File: src/rtl/ws2812b_defs.sv
// Timing constants, word width and receiver state encoding shared by the
// WS2812B transmit and receive paths so both ends agree on the 100 MHz timing.
package ws2812b_defs;

  localparam int unsigned DEF_THRESH       = 60;
  localparam int unsigned DEF_MIN_HIGH     = 15;
  localparam int unsigned DEF_MAX_HIGH     = 150;
  localparam int unsigned DEF_RESET_CYCLES = 28000;
  localparam int unsigned DEF_CW           = 15;

  localparam int unsigned GRB_W     = 24;
  localparam int unsigned BIT_CNT_W = 5;

  typedef enum logic [2:0] {
    SIDLE = 3'd0,
    SHIGH = 3'd1,
    SLOW  = 3'd2,
    SPASS = 3'd3,
    SERR  = 3'd4
  } rxState_t;

  typedef struct packed {
    logic [7:0] g;
    logic [7:0] r;
    logic [7:0] b;
  } grbWord_t;

endpackage

File: src/rtl/ws2812b_pulse_timer.sv
// DIN synchroniser, edge detect and saturating high/low run-length counters.
module ws2812b_pulse_timer
  import ws2812b_defs::*;
#(
  parameter int unsigned CW     = DEF_CW,
  parameter int unsigned HI_SAT = DEF_MAX_HIGH,
  parameter int unsigned LO_SAT = DEF_RESET_CYCLES
) (
  input  logic          clk,
  input  logic          reset,
  input  logic          din,
  output logic          dinS,
  output logic          rise_c,
  output logic          fall_c,
  output logic [CW-1:0] hiCnt,
  output logic [CW-1:0] loCnt
);

  logic syncA;
  logic syncB;
  logic dinPrev;

  // hiCnt is the length of the current/just-ended high run; loCnt the low run.
  always_ff @(posedge clk or negedge reset) begin
    if (!reset) begin
      syncA   <= 1'b0;
      syncB   <= 1'b0;
      dinPrev <= 1'b0;
      hiCnt   <= '0;
      loCnt   <= '0;
    end else begin
      syncA   <= din;
      syncB   <= syncA;
      dinPrev <= syncB;
      if (syncB) begin
        loCnt <= '0;
        if (!dinPrev) begin
          hiCnt <= CW'(1);
        end else if (hiCnt < CW'(HI_SAT)) begin
          hiCnt <= hiCnt + CW'(1);
        end
      end else if (loCnt < CW'(LO_SAT)) begin
        loCnt <= loCnt + CW'(1);
      end
    end
  end

  assign dinS   = syncB;
  assign rise_c = syncB & ~dinPrev;
  assign fall_c = ~syncB & dinPrev;

endmodule

File: src/rtl/ws2812b_pixel_rx.sv
// Single WS2812B pixel receiver: decodes the first 24 NZR bits into a GRB word,
// forwards the rest of the frame on DOUT and flags the reset code.
module ws2812b_pixel_rx
  import ws2812b_defs::*;
#(
  parameter int unsigned THRESH       = DEF_THRESH,
  parameter int unsigned MIN_HIGH     = DEF_MIN_HIGH,
  parameter int unsigned MAX_HIGH     = DEF_MAX_HIGH,
  parameter int unsigned RESET_CYCLES = DEF_RESET_CYCLES,
  parameter int unsigned CW           = DEF_CW
) (
  input  logic             clk,
  input  logic             reset,
  input  logic             DIN,
  output logic             DOUT,
  output logic [GRB_W-1:0] grb,
  output logic             pixValid,
  output logic             resetSeen,
  output logic             protoErr
);

  logic          dinS;
  logic          rise_c;
  logic          fall_c;
  logic [CW-1:0] hiCnt;
  logic [CW-1:0] loCnt;

  ws2812b_pulse_timer #(
    .CW     (CW),
    .HI_SAT (MAX_HIGH),
    .LO_SAT (RESET_CYCLES)
  ) u_timer (
    .clk    (clk),
    .reset  (reset),
    .din    (DIN),
    .dinS   (dinS),
    .rise_c (rise_c),
    .fall_c (fall_c),
    .hiCnt  (hiCnt),
    .loCnt  (loCnt)
  );

  rxState_t             state;
  logic [BIT_CNT_W-1:0] bitCnt;
  logic [GRB_W-2:0]     sh;
  grbWord_t             grbReg;
  logic                 pixValidReg;
  logic                 resetSeenReg;
  logic                 protoErrReg;
  logic                 passing;

  logic             newBit;
  logic [GRB_W-1:0] shNext;
  logic             loDone;
  logic             hiGlitch;
  logic             hiTooLong;

  // The 24th bit is never stored in sh; it is appended straight into grb.
  assign newBit    = (hiCnt >= CW'(THRESH));
  assign shNext    = {sh, newBit};
  assign loDone    = (loCnt >= CW'(RESET_CYCLES));
  assign hiGlitch  = (hiCnt < CW'(MIN_HIGH));
  assign hiTooLong = (hiCnt >= CW'(MAX_HIGH));

  always_ff @(posedge clk or negedge reset) begin
    if (!reset) begin
      state        <= SIDLE;
      bitCnt       <= '0;
      sh           <= '0;
      grbReg       <= '0;
      pixValidReg  <= 1'b0;
      resetSeenReg <= 1'b0;
      protoErrReg  <= 1'b0;
      passing      <= 1'b0;
    end else begin
      pixValidReg  <= 1'b0;
      resetSeenReg <= 1'b0;
      // Error stays visible during the resetSeen strobe, then clears.
      if (resetSeenReg) begin
        protoErrReg <= 1'b0;
      end

      case (state)
        SIDLE: begin
          bitCnt  <= '0;
          passing <= 1'b0;
          if (rise_c) begin
            state <= SHIGH;
          end
        end

        SHIGH: begin
          if (hiTooLong) begin
            protoErrReg <= 1'b1;
            state       <= SERR;
          end else if (fall_c) begin
            if (hiGlitch) begin
              state <= (bitCnt != '0) ? SLOW : SIDLE;
            end else if (bitCnt == BIT_CNT_W'(GRB_W - 1)) begin
              grbReg      <= shNext;
              pixValidReg <= 1'b1;
              passing     <= 1'b1;
              sh          <= '0;
              bitCnt      <= '0;
              state       <= SPASS;
            end else begin
              sh     <= shNext[GRB_W-2:0];
              bitCnt <= bitCnt + BIT_CNT_W'(1);
              state  <= SLOW;
            end
          end
        end

        SLOW: begin
          if (rise_c) begin
            state <= SHIGH;
          end else if (loDone) begin
            // Reset code inside a partial word: drop it and flag the error.
            protoErrReg  <= 1'b1;
            resetSeenReg <= 1'b1;
            sh           <= '0;
            bitCnt       <= '0;
            state        <= SIDLE;
          end
        end

        SPASS: begin
          if (loDone) begin
            resetSeenReg <= 1'b1;
            passing      <= 1'b0;
            state        <= SIDLE;
          end
        end

        SERR: begin
          passing <= 1'b0;
          if (loDone) begin
            resetSeenReg <= 1'b1;
            bitCnt       <= '0;
            sh           <= '0;
            state        <= SIDLE;
          end
        end

        default: begin
          state <= SIDLE;
        end
      endcase
    end
  end

  // Both terms are flops, so forwarding adds no latency beyond the synchroniser.
  assign DOUT      = passing & dinS;
  assign grb       = grbReg;
  assign pixValid  = pixValidReg;
  assign resetSeen = resetSeenReg;
  assign protoErr  = protoErrReg;

endmodule

File: config.mk
export PLATFORM = ihp-sg13g2
export DESIGN_NAME = ws2812b_pixel_rx
export DESIGN_NICKNAME = d
export VERILOG_FILES = /design/src/rtl/ws2812b_defs.sv /design/src/rtl/ws2812b_pulse_timer.sv /design/src/rtl/ws2812b_pixel_rx.sv
export SDC_FILE = /design/constraint.sdc
export NUM_CORES = 1
export LEC_CHECK = 0
export ABC_AREA = 1
export BUFFER_PORTS_ARGS = -buffer_cell sg13g2_buf_2
export CAP_MARGIN = 40
export CORE_MARGIN = 22
export CORE_UTILIZATION = 40
export DETAILED_ROUTE_END_ITERATION = 8
export PLACE_DENSITY = 0.62
export SLEW_MARGIN = 20
export SYNTH_ARGS = -nofsm -noshare
export SYNTH_HDL_FRONTEND = slang
export SYNTH_SLANG_ARGS = --single-unit
File: constraint.sdc
create_clock -name clk -period 1.14 [get_ports clk]
set_input_delay 0.171 -clock clk [delete_from_list [all_inputs] [get_ports clk]]
set_output_delay 0.171 -clock clk [all_outputs]
set_load 0.01 [all_outputs]
==> impl_metrics.env, run 1 <==
export IMPL_htreeDepth=4
export IMPL_leakage_nw=580
export IMPL_reg2reg_from="u_timer.hiCnt[10]"
export IMPL_clk_pin_slew_ns=0.03
export IMPL_cts_max_path_buffers=2
export IMPL_reg2reg_slack_ns=-0.18
export IMPL_synth_seq_area_share_pct=57.3
export IMPL_vias=3940
export IMPL_cellPowerDensity_nw_per_um2=900
export IMPL_outcome="finished, violations left"
export IMPL_max_slew_margin_pct=90.7
export IMPL_cts_tree="built"
export IMPL_final_util_pct=58.1
export IMPL_p_int_mw=7.83
export IMPL_design_die_area_um2=33900
export IMPL_detailed_place_hpwl_mm=10.2
export IMPL_regArea_um2=4530
export IMPL_die_x_um=184
export IMPL_synthDistinctLibCells=28
export IMPL_drt_wl_total_mm=15.1
export IMPL_top_usage_layer="Metal2"
export IMPL_min_period_over_period_pct=116
export IMPL_min_period_ns=1.32
export IMPL_ant_nets=0
export IMPL_metal4_usage_pct=0.0267
export IMPL_taps=0
export IMPL_total_power_mw=9.94
export IMPL_worstSkewPairLatency_ns=0.30
export IMPL_setup_violations=75
export IMPL_area_growth_pct=40.4
export IMPL_crit_required_ns=1.32
export IMPL_rows=36
export IMPL_fin_skew_ns=0.0133
export IMPL_grtUsageTotal_pct=5.71
export IMPL_power_frac_seq_pct=46.4
export IMPL_combPwrFrac_pct=22.4
export IMPL_finalSetupTns_ns=-7.10
export IMPL_multi_input_area_um2=3230
export IMPL_syn_avg_cell_area_um2=15.4
export IMPL_pin_count=31
export IMPL_drv_cap=0
export IMPL_worst_hold_path_type="input pin to asynchronous set/reset pin"
export IMPL_reg2reg_depth=13
export IMPL_portBuffers=30
export IMPL_critPathArrivalTime_ns=1.50
export IMPL_fp_coreArea_um2=19000
export IMPL_first_pass_iters=4
export IMPL_syn_inst=509
export IMPL_cp_max_fo=6
export IMPL_synth_top_cell_area_share_pct=57.3
export IMPL_grt_pass1_vias=3930
export IMPL_final_cell_mix="buf_1 (101), nand2_2 (84), dfrbpq_1 (79), inv_1 (62), buf_2 (53)"
export IMPL_hold_viol=0
export IMPL_cts_root_buf="buf_8"
export IMPL_yosysWarnings=1
export IMPL_drive_gt1_share_pct=35.0
export IMPL_synth_seq_cells=92
export IMPL_nets=699
export IMPL_n_fill_cell=1004
export IMPL_netlist_top_cell_by_area="dfrbpq_1"
export IMPL_fmax_mhz=758
export IMPL_use_metal3_pct=9.26
export IMPL_cp_start_kind="flop"
export IMPL_setup_worst_path_end="sh[0]"
export IMPL_synth_area_um2=7860
export IMPL_final_area_um2=11000
export IMPL_first_iter_violations=192
export IMPL_postPlaceCellArea_um2=9120
export IMPL_n_antenna_cell=0
export IMPL_pwr_share_clk_pct=31.2
export IMPL_routabilityCongestion=0.474
export IMPL_timing_rr_end="sh[0]"
export IMPL_start_util_pct=41.4
export IMPL_rsz0062_at_grt="yes"
export IMPL_drv_fanout=1
export IMPL_antenna_found_initial=0
export IMPL_fin_ws_ns=-0.179
export IMPL_syn_nets=512
export IMPL_place_ws_ns=-0.126
export IMPL_setup_worst_path_start="u_timer.hiCnt[10]"
export IMPL_numClockSinks=92
export IMPL_final_max_slew_viol_count=0
export IMPL_vias_per_cell=5.64
export IMPL_cts_buffers=17
export IMPL_grt_metal2_usage_pct=14.1
export IMPL_grt_max_degree=17
export IMPL_power_switching_mw=2.10
export IMPL_grt_pass1_wl_mm=22.8
export IMPL_ir_drop_uv=45500
export IMPL_die_h_um=184
export IMPL_synthTopCellsByArea="dfrbpq_1 (57%), nand2_1 (12%), nor2_1 (5.4%)"
export IMPL_overflow=0
export IMPL_drc=0
export IMPL_cp_end_kind="flop"
export IMPL_max_slew_worst_pin_slew_ns=0.233
export IMPL_violations="fanout limit, setup timing"
export IMPL_netSwitchingFraction_pct=21.2
export IMPL_wl_per_cell_um=21.6
export IMPL_path_class="flop to flop"
export IMPL_final_common_cell="buf_1"
[power by group through the flow]
stage / logic [mW] / registers, mW / clock network (mW)
5_1_grt: 2.38 / 4.62 / 3.27
2_1_floorplan: 0.724 / 4.64 / 0
4_1_cts: 1.75 / 4.60 / 3.15
3_5_place_dp: 1.52 / 4.64 / 0
3_3_place_gp: 1.50 / 4.63 / 0
6_report: 2.22 / 4.61 / 3.10
[sequential cells by signal, summed over array words and instances (netlist names)]
name / flops
resetSeen: 1
grb: 24
pixValid: 1
u_timer.loCnt: 15
u_timer.dinS: 1
state: 3
bitCnt: 5
sh: 23
u_timer.syncA: 1
u_timer.hiCnt: 15
u_timer.dinPrev: 1
passing: 1
protoErr: 1
[Yosys cell counts (all sizes together)]
cell and number:
a22oi 1, nor3 11, nor2 60, nand3 14, nand3b 1, dfrbpq 92, nor4 2, nand4 29
and3 1, buf 21, inv 64, xor2 1, nand2 132, nand2b 9, a221oi 1, o21ai 37
a21oi 20, a21o 1, xnor2 1, nor2b 11
[critical path, cell delays in order (launching register included)]
cell,delay (ns)
dfrbpq_1,0.18
nor2_2,0.07
nand2_2,0.07
nor2_2,0.09
nand2_2,0.12
a21oi_2,0.09
nand2_2,0.07
nand2_2,0.06
nand3_1,0.12
buf_8,0.13
buf_1,0.08
buf_8,0.08
nand2_2,0.03
nand2_2,0.04
[per-stage QoR]
step,cells,hold slack [ns]
CTS,683,0.105
detailed placement,651,0.187
global placement,651,0.186
floorplan,509,0.184
global route,698,0.123
finish,698,0.115
[what timing repair did]
| action | CTS | global route |
|---|---|---|
| endpoints found under the setup margin | 69 | 84 |
| pin swaps | 4 | 37 |
| resized for setup | 42 | 146 |
| hold buffers | 1 | 0 |
| setup buffers | 11 | 19 |
| endpoints found under the hold margin | 1 | 0 |
[worst min-delay path by stage]
stage / start / endpoint / slack (ns) / cells after the start
final: reset / u_timer.hiCnt[2] / 0.12 / 1
after global routing: reset / u_timer.hiCnt[2] / 0.12 / 1
after CTS: reset / u_timer.hiCnt[2] / 0.11 / 1
after detailed placement: u_timer.syncA / u_timer.dinS / 0.19 / 0
after global placement: u_timer.syncA / u_timer.dinS / 0.19 / 0
after floorplan: u_timer.syncA / u_timer.dinS / 0.18 / 0
[routing by layer]
| metal | vias up | share of wire [%] | routed length [um] |
|---|---|---|---|
| Metal1 | 2094 | - | - |
| Metal2 | 1774 | 56 | 8460 |
| Metal3 | 72 | 42 | 6350 |
| Metal4 | 0 | 2.0 | 297 |
| Metal5 | - | 0 | 0 |
[logic make-up after synthesis]
kind of cell | count (synthesis) | synth area share, %
xor+xnor | 2 | 0.369
compound gates | 60 | 7.06
buf+inv | 85 | 7.04
simple gates | 270 | 28.2
flops | 92 | 57.3
[final cells by class]
class                           instances  area share [%]
Clock buffer                           17            6.79
Clock inverter                          4           0.197
Timing Repair Buffer                  189            19.4
Inverter                               64            3.26
Sequential cell                        92            41.1
Multi-Input combinational cell        332            29.3
(Power assumes the default switching activity.)
==> run 2, diff against run 1 <==
- ABC_AREA: 1 -> not set
==> impl_metrics.env, run 2 <==
export IMPL_outcome="finished, violations left"
export IMPL_violations="fanout limit, setup timing"
export IMPL_clk_pin_slew_ns=0.04
export IMPL_final_max_slew_viol_count=0
export IMPL_cp_start_kind="flop"
export IMPL_fmax_mhz=841
export IMPL_syn_nets=405
export IMPL_routabilityCongestion=0.503
export IMPL_fp_coreArea_um2=18600
export IMPL_setup_violations=49
export IMPL_vias_per_cell=5.70
export IMPL_ys_top_cells_by_count="dfrbpq_1 (92), nand2_1 (45), o21ai_1 (37), inv_1 (34), nor2_1 (31)"
export IMPL_cts_root_buf="buf_4"
export IMPL_ir_drop_uv=15200
export IMPL_fin_ws_ns=-0.0491
export IMPL_worst_hold_path_type="input pin to asynchronous set/reset pin"
export IMPL_grt_pass1_wl_mm=19.8
export IMPL_drv_cap=0
export IMPL_n_fill_cell=1043
export IMPL_final_common_cell="buf_1"
export IMPL_yosysWarnings=1
export IMPL_die_x_um=181
export IMPL_start_util_pct=40.4
export IMPL_critPathArrivalTime_ns=1.41
export IMPL_synth_seq_cells=92
export IMPL_syn_avg_cell_area_um2=18.7
export IMPL_ant_nets=0
export IMPL_synth_top_cell_area_share_pct=59.9
export IMPL_die_h_um=181
export IMPL_numClockSinks=92
export IMPL_syn_inst=402
export IMPL_drt_wl_total_mm=12.0
export IMPL_synthDistinctLibCells=31
export IMPL_worstSkewPairLatency_ns=0.34
export IMPL_cp_end_kind="flop"
export IMPL_design_die_area_um2=32800
export IMPL_yosysMostFrequentCell="dfrbpq_1"
export IMPL_total_power_mw=6.65
export IMPL_min_period_over_period_pct=104
export IMPL_cts_max_path_buffers=2
export IMPL_area_growth_pct=25.2
export IMPL_min_period_ns=1.19
export IMPL_max_slew_margin_pct=90.2
export IMPL_htreeDepth=4
export IMPL_taps=0
export IMPL_final_area_um2=9410
export IMPL_detailed_place_hpwl_mm=8.98
export IMPL_overflow=0
export IMPL_synthTopCellsByArea="dfrbpq_1 (60%), mux2_1 (6.5%), o21ai_1 (4.5%)"
export IMPL_synth_flop_cell="dfrbpq_1"
export IMPL_path_class="flop to flop"
export IMPL_antenna_found_initial=0
export IMPL_grt_pass1_vias=3281
export IMPL_pin_count=31
export IMPL_max_slew_worst_pin_slew_ns=0.246
export IMPL_wl_per_cell_um=21.4
export IMPL_rows=36
export IMPL_p_int_mw=5.65
export IMPL_cellPowerDensity_nw_per_um2=707
export IMPL_hold_viol=0
export IMPL_drc=0
export IMPL_postPlaceCellArea_um2=8580
export IMPL_hold_slack_ns=0.0613
export IMPL_nets=561
export IMPL_drive_gt1_share_pct=22.1
export IMPL_cp_max_fo=6
export IMPL_synth_seq_area_share_pct=59.9
export IMPL_netlist_top_cell_by_area="dfrbpq_1"
export IMPL_pwr_share_clk_pct=27.9
export IMPL_crit_required_ns=1.36
export IMPL_combPwrFrac_pct=4.8
export IMPL_grt_max_degree=17
export IMPL_cts_buffers=17
export IMPL_power_frac_seq_pct=67.3
export IMPL_fin_skew_ns=0.00406
export IMPL_first_pass_iters=4
export IMPL_power_switching_mw=1.01
export IMPL_drv_fanout=1
export IMPL_synth_area_um2=7520
export IMPL_grtUsageTotal_pct=5.16
export IMPL_n_antenna_cell=0
export IMPL_rsz0062_at_grt="yes"
export IMPL_cts_tree="built"
export IMPL_place_ws_ns=-0.108
export IMPL_largest_reg_flops=24
export IMPL_netSwitchingFraction_pct=15.1
export IMPL_vias=3192
export IMPL_first_iter_violations=121
export IMPL_final_cell_mix="buf_1 (91), dfrbpq_1 (84), buf_2 (42), inv_1 (38), o21ai_1 (37)"
export IMPL_portBuffers=30
export IMPL_leakage_nw=634
-- run 2: cells by family (layout without fill, tap and decap cells) --
family / count (synthesis) / count (layout) / synth area share (%)
simple gates: 152 / 152 / 17.8
flops: 92 / 92 / 59.9
compound gates: 69 / 69 / 8.90
buf+inv: 50 / 208 / 4.56
mux: 27 / 27 / 6.51
xor+xnor: 12 / 12 / 2.32
-- run 2: routing by layer --
metal / track usage, % / up-vias / wire length, um
Metal1: - / 1742 / -
Metal2: 12.7 / 1396 / 6420
Metal3: 8.38 / 54 / 5280
Metal4: 0 / 0 / 295
Metal5: 0 / - / 0
-- run 2: stage by stage --
| step | util (%) | TNS (ns) | instances |
|---|---|---|---|
| finish | 50.6 | -1.25 | 560 |
| floorplan | - | -3.06 | 402 |
| global route | 50.6 | -6.00 | 560 |
| detailed placement | 46.1 | -3.74 | 524 |
| global placement | 46.1 | -2.83 | 524 |
| CTS | 48.9 | -1.78 | 553 |
-- run 2: critical path: stages (launching register included) --
cell and delay, ns:
dfrbpq_2 0.19, nor4_2 0.16, nand2_2 0.08, a21oi_2 0.08, buf_4 0.12, buf_2 0.09, and2_1 0.10, o21ai_1 0.10
a21o_1 0.14
-- run 2: power groups by stage --
stage	registers, mW	logic (mW)	clock network (mW)
after global placement	4.52	0.298	0
final	4.48	0.317	1.86
after CTS	4.47	0.306	1.91
after floorplan	4.54	0.130	0
after detailed placement	4.52	0.305	0
after global routing	4.48	0.356	2.04
-- run 2: what timing repair did --
action / 4_1_cts / 5_1_grt
resized for setup: 14 / 47
hold buffers: 1 / 0
setup endpoints to repair: 74 / 78
pin swaps: 14 / 19
setup buffers: 7 / 9
hold endpoints to repair: 1 / 0
-- run 2: path summary, 6_finish.rpt --
check                                   from          endpoint  slack, ns  cells after the start
setup / recovery           u_timer.hiCnt[11]         bitCnt[1]      -0.05                      8
hold / removal                         reset  u_timer.hiCnt[3]       0.06                      1
setup reg to reg           u_timer.hiCnt[11]         bitCnt[1]      -0.05                      8
hold reg to reg                u_timer.syncA      u_timer.dinS       0.19                      0
max in group asynchronous              reset           grb[17]       0.68                      3
min in group clk               u_timer.syncA      u_timer.dinS       0.19                      0
-- run 2: final cells by class --
type | count | area [um2] | share of cell area [%]
multi-input cells | 260 | 2810 | 29.8
flip-flops and latches | 92 | 4520 | 48.0
clock buffers | 17 | 392 | 4.16
inverters | 34 | 185 | 1.97
clock inverters | 4 | 21.8 | 0.231
repair buffers | 153 | 1490 | 15.8
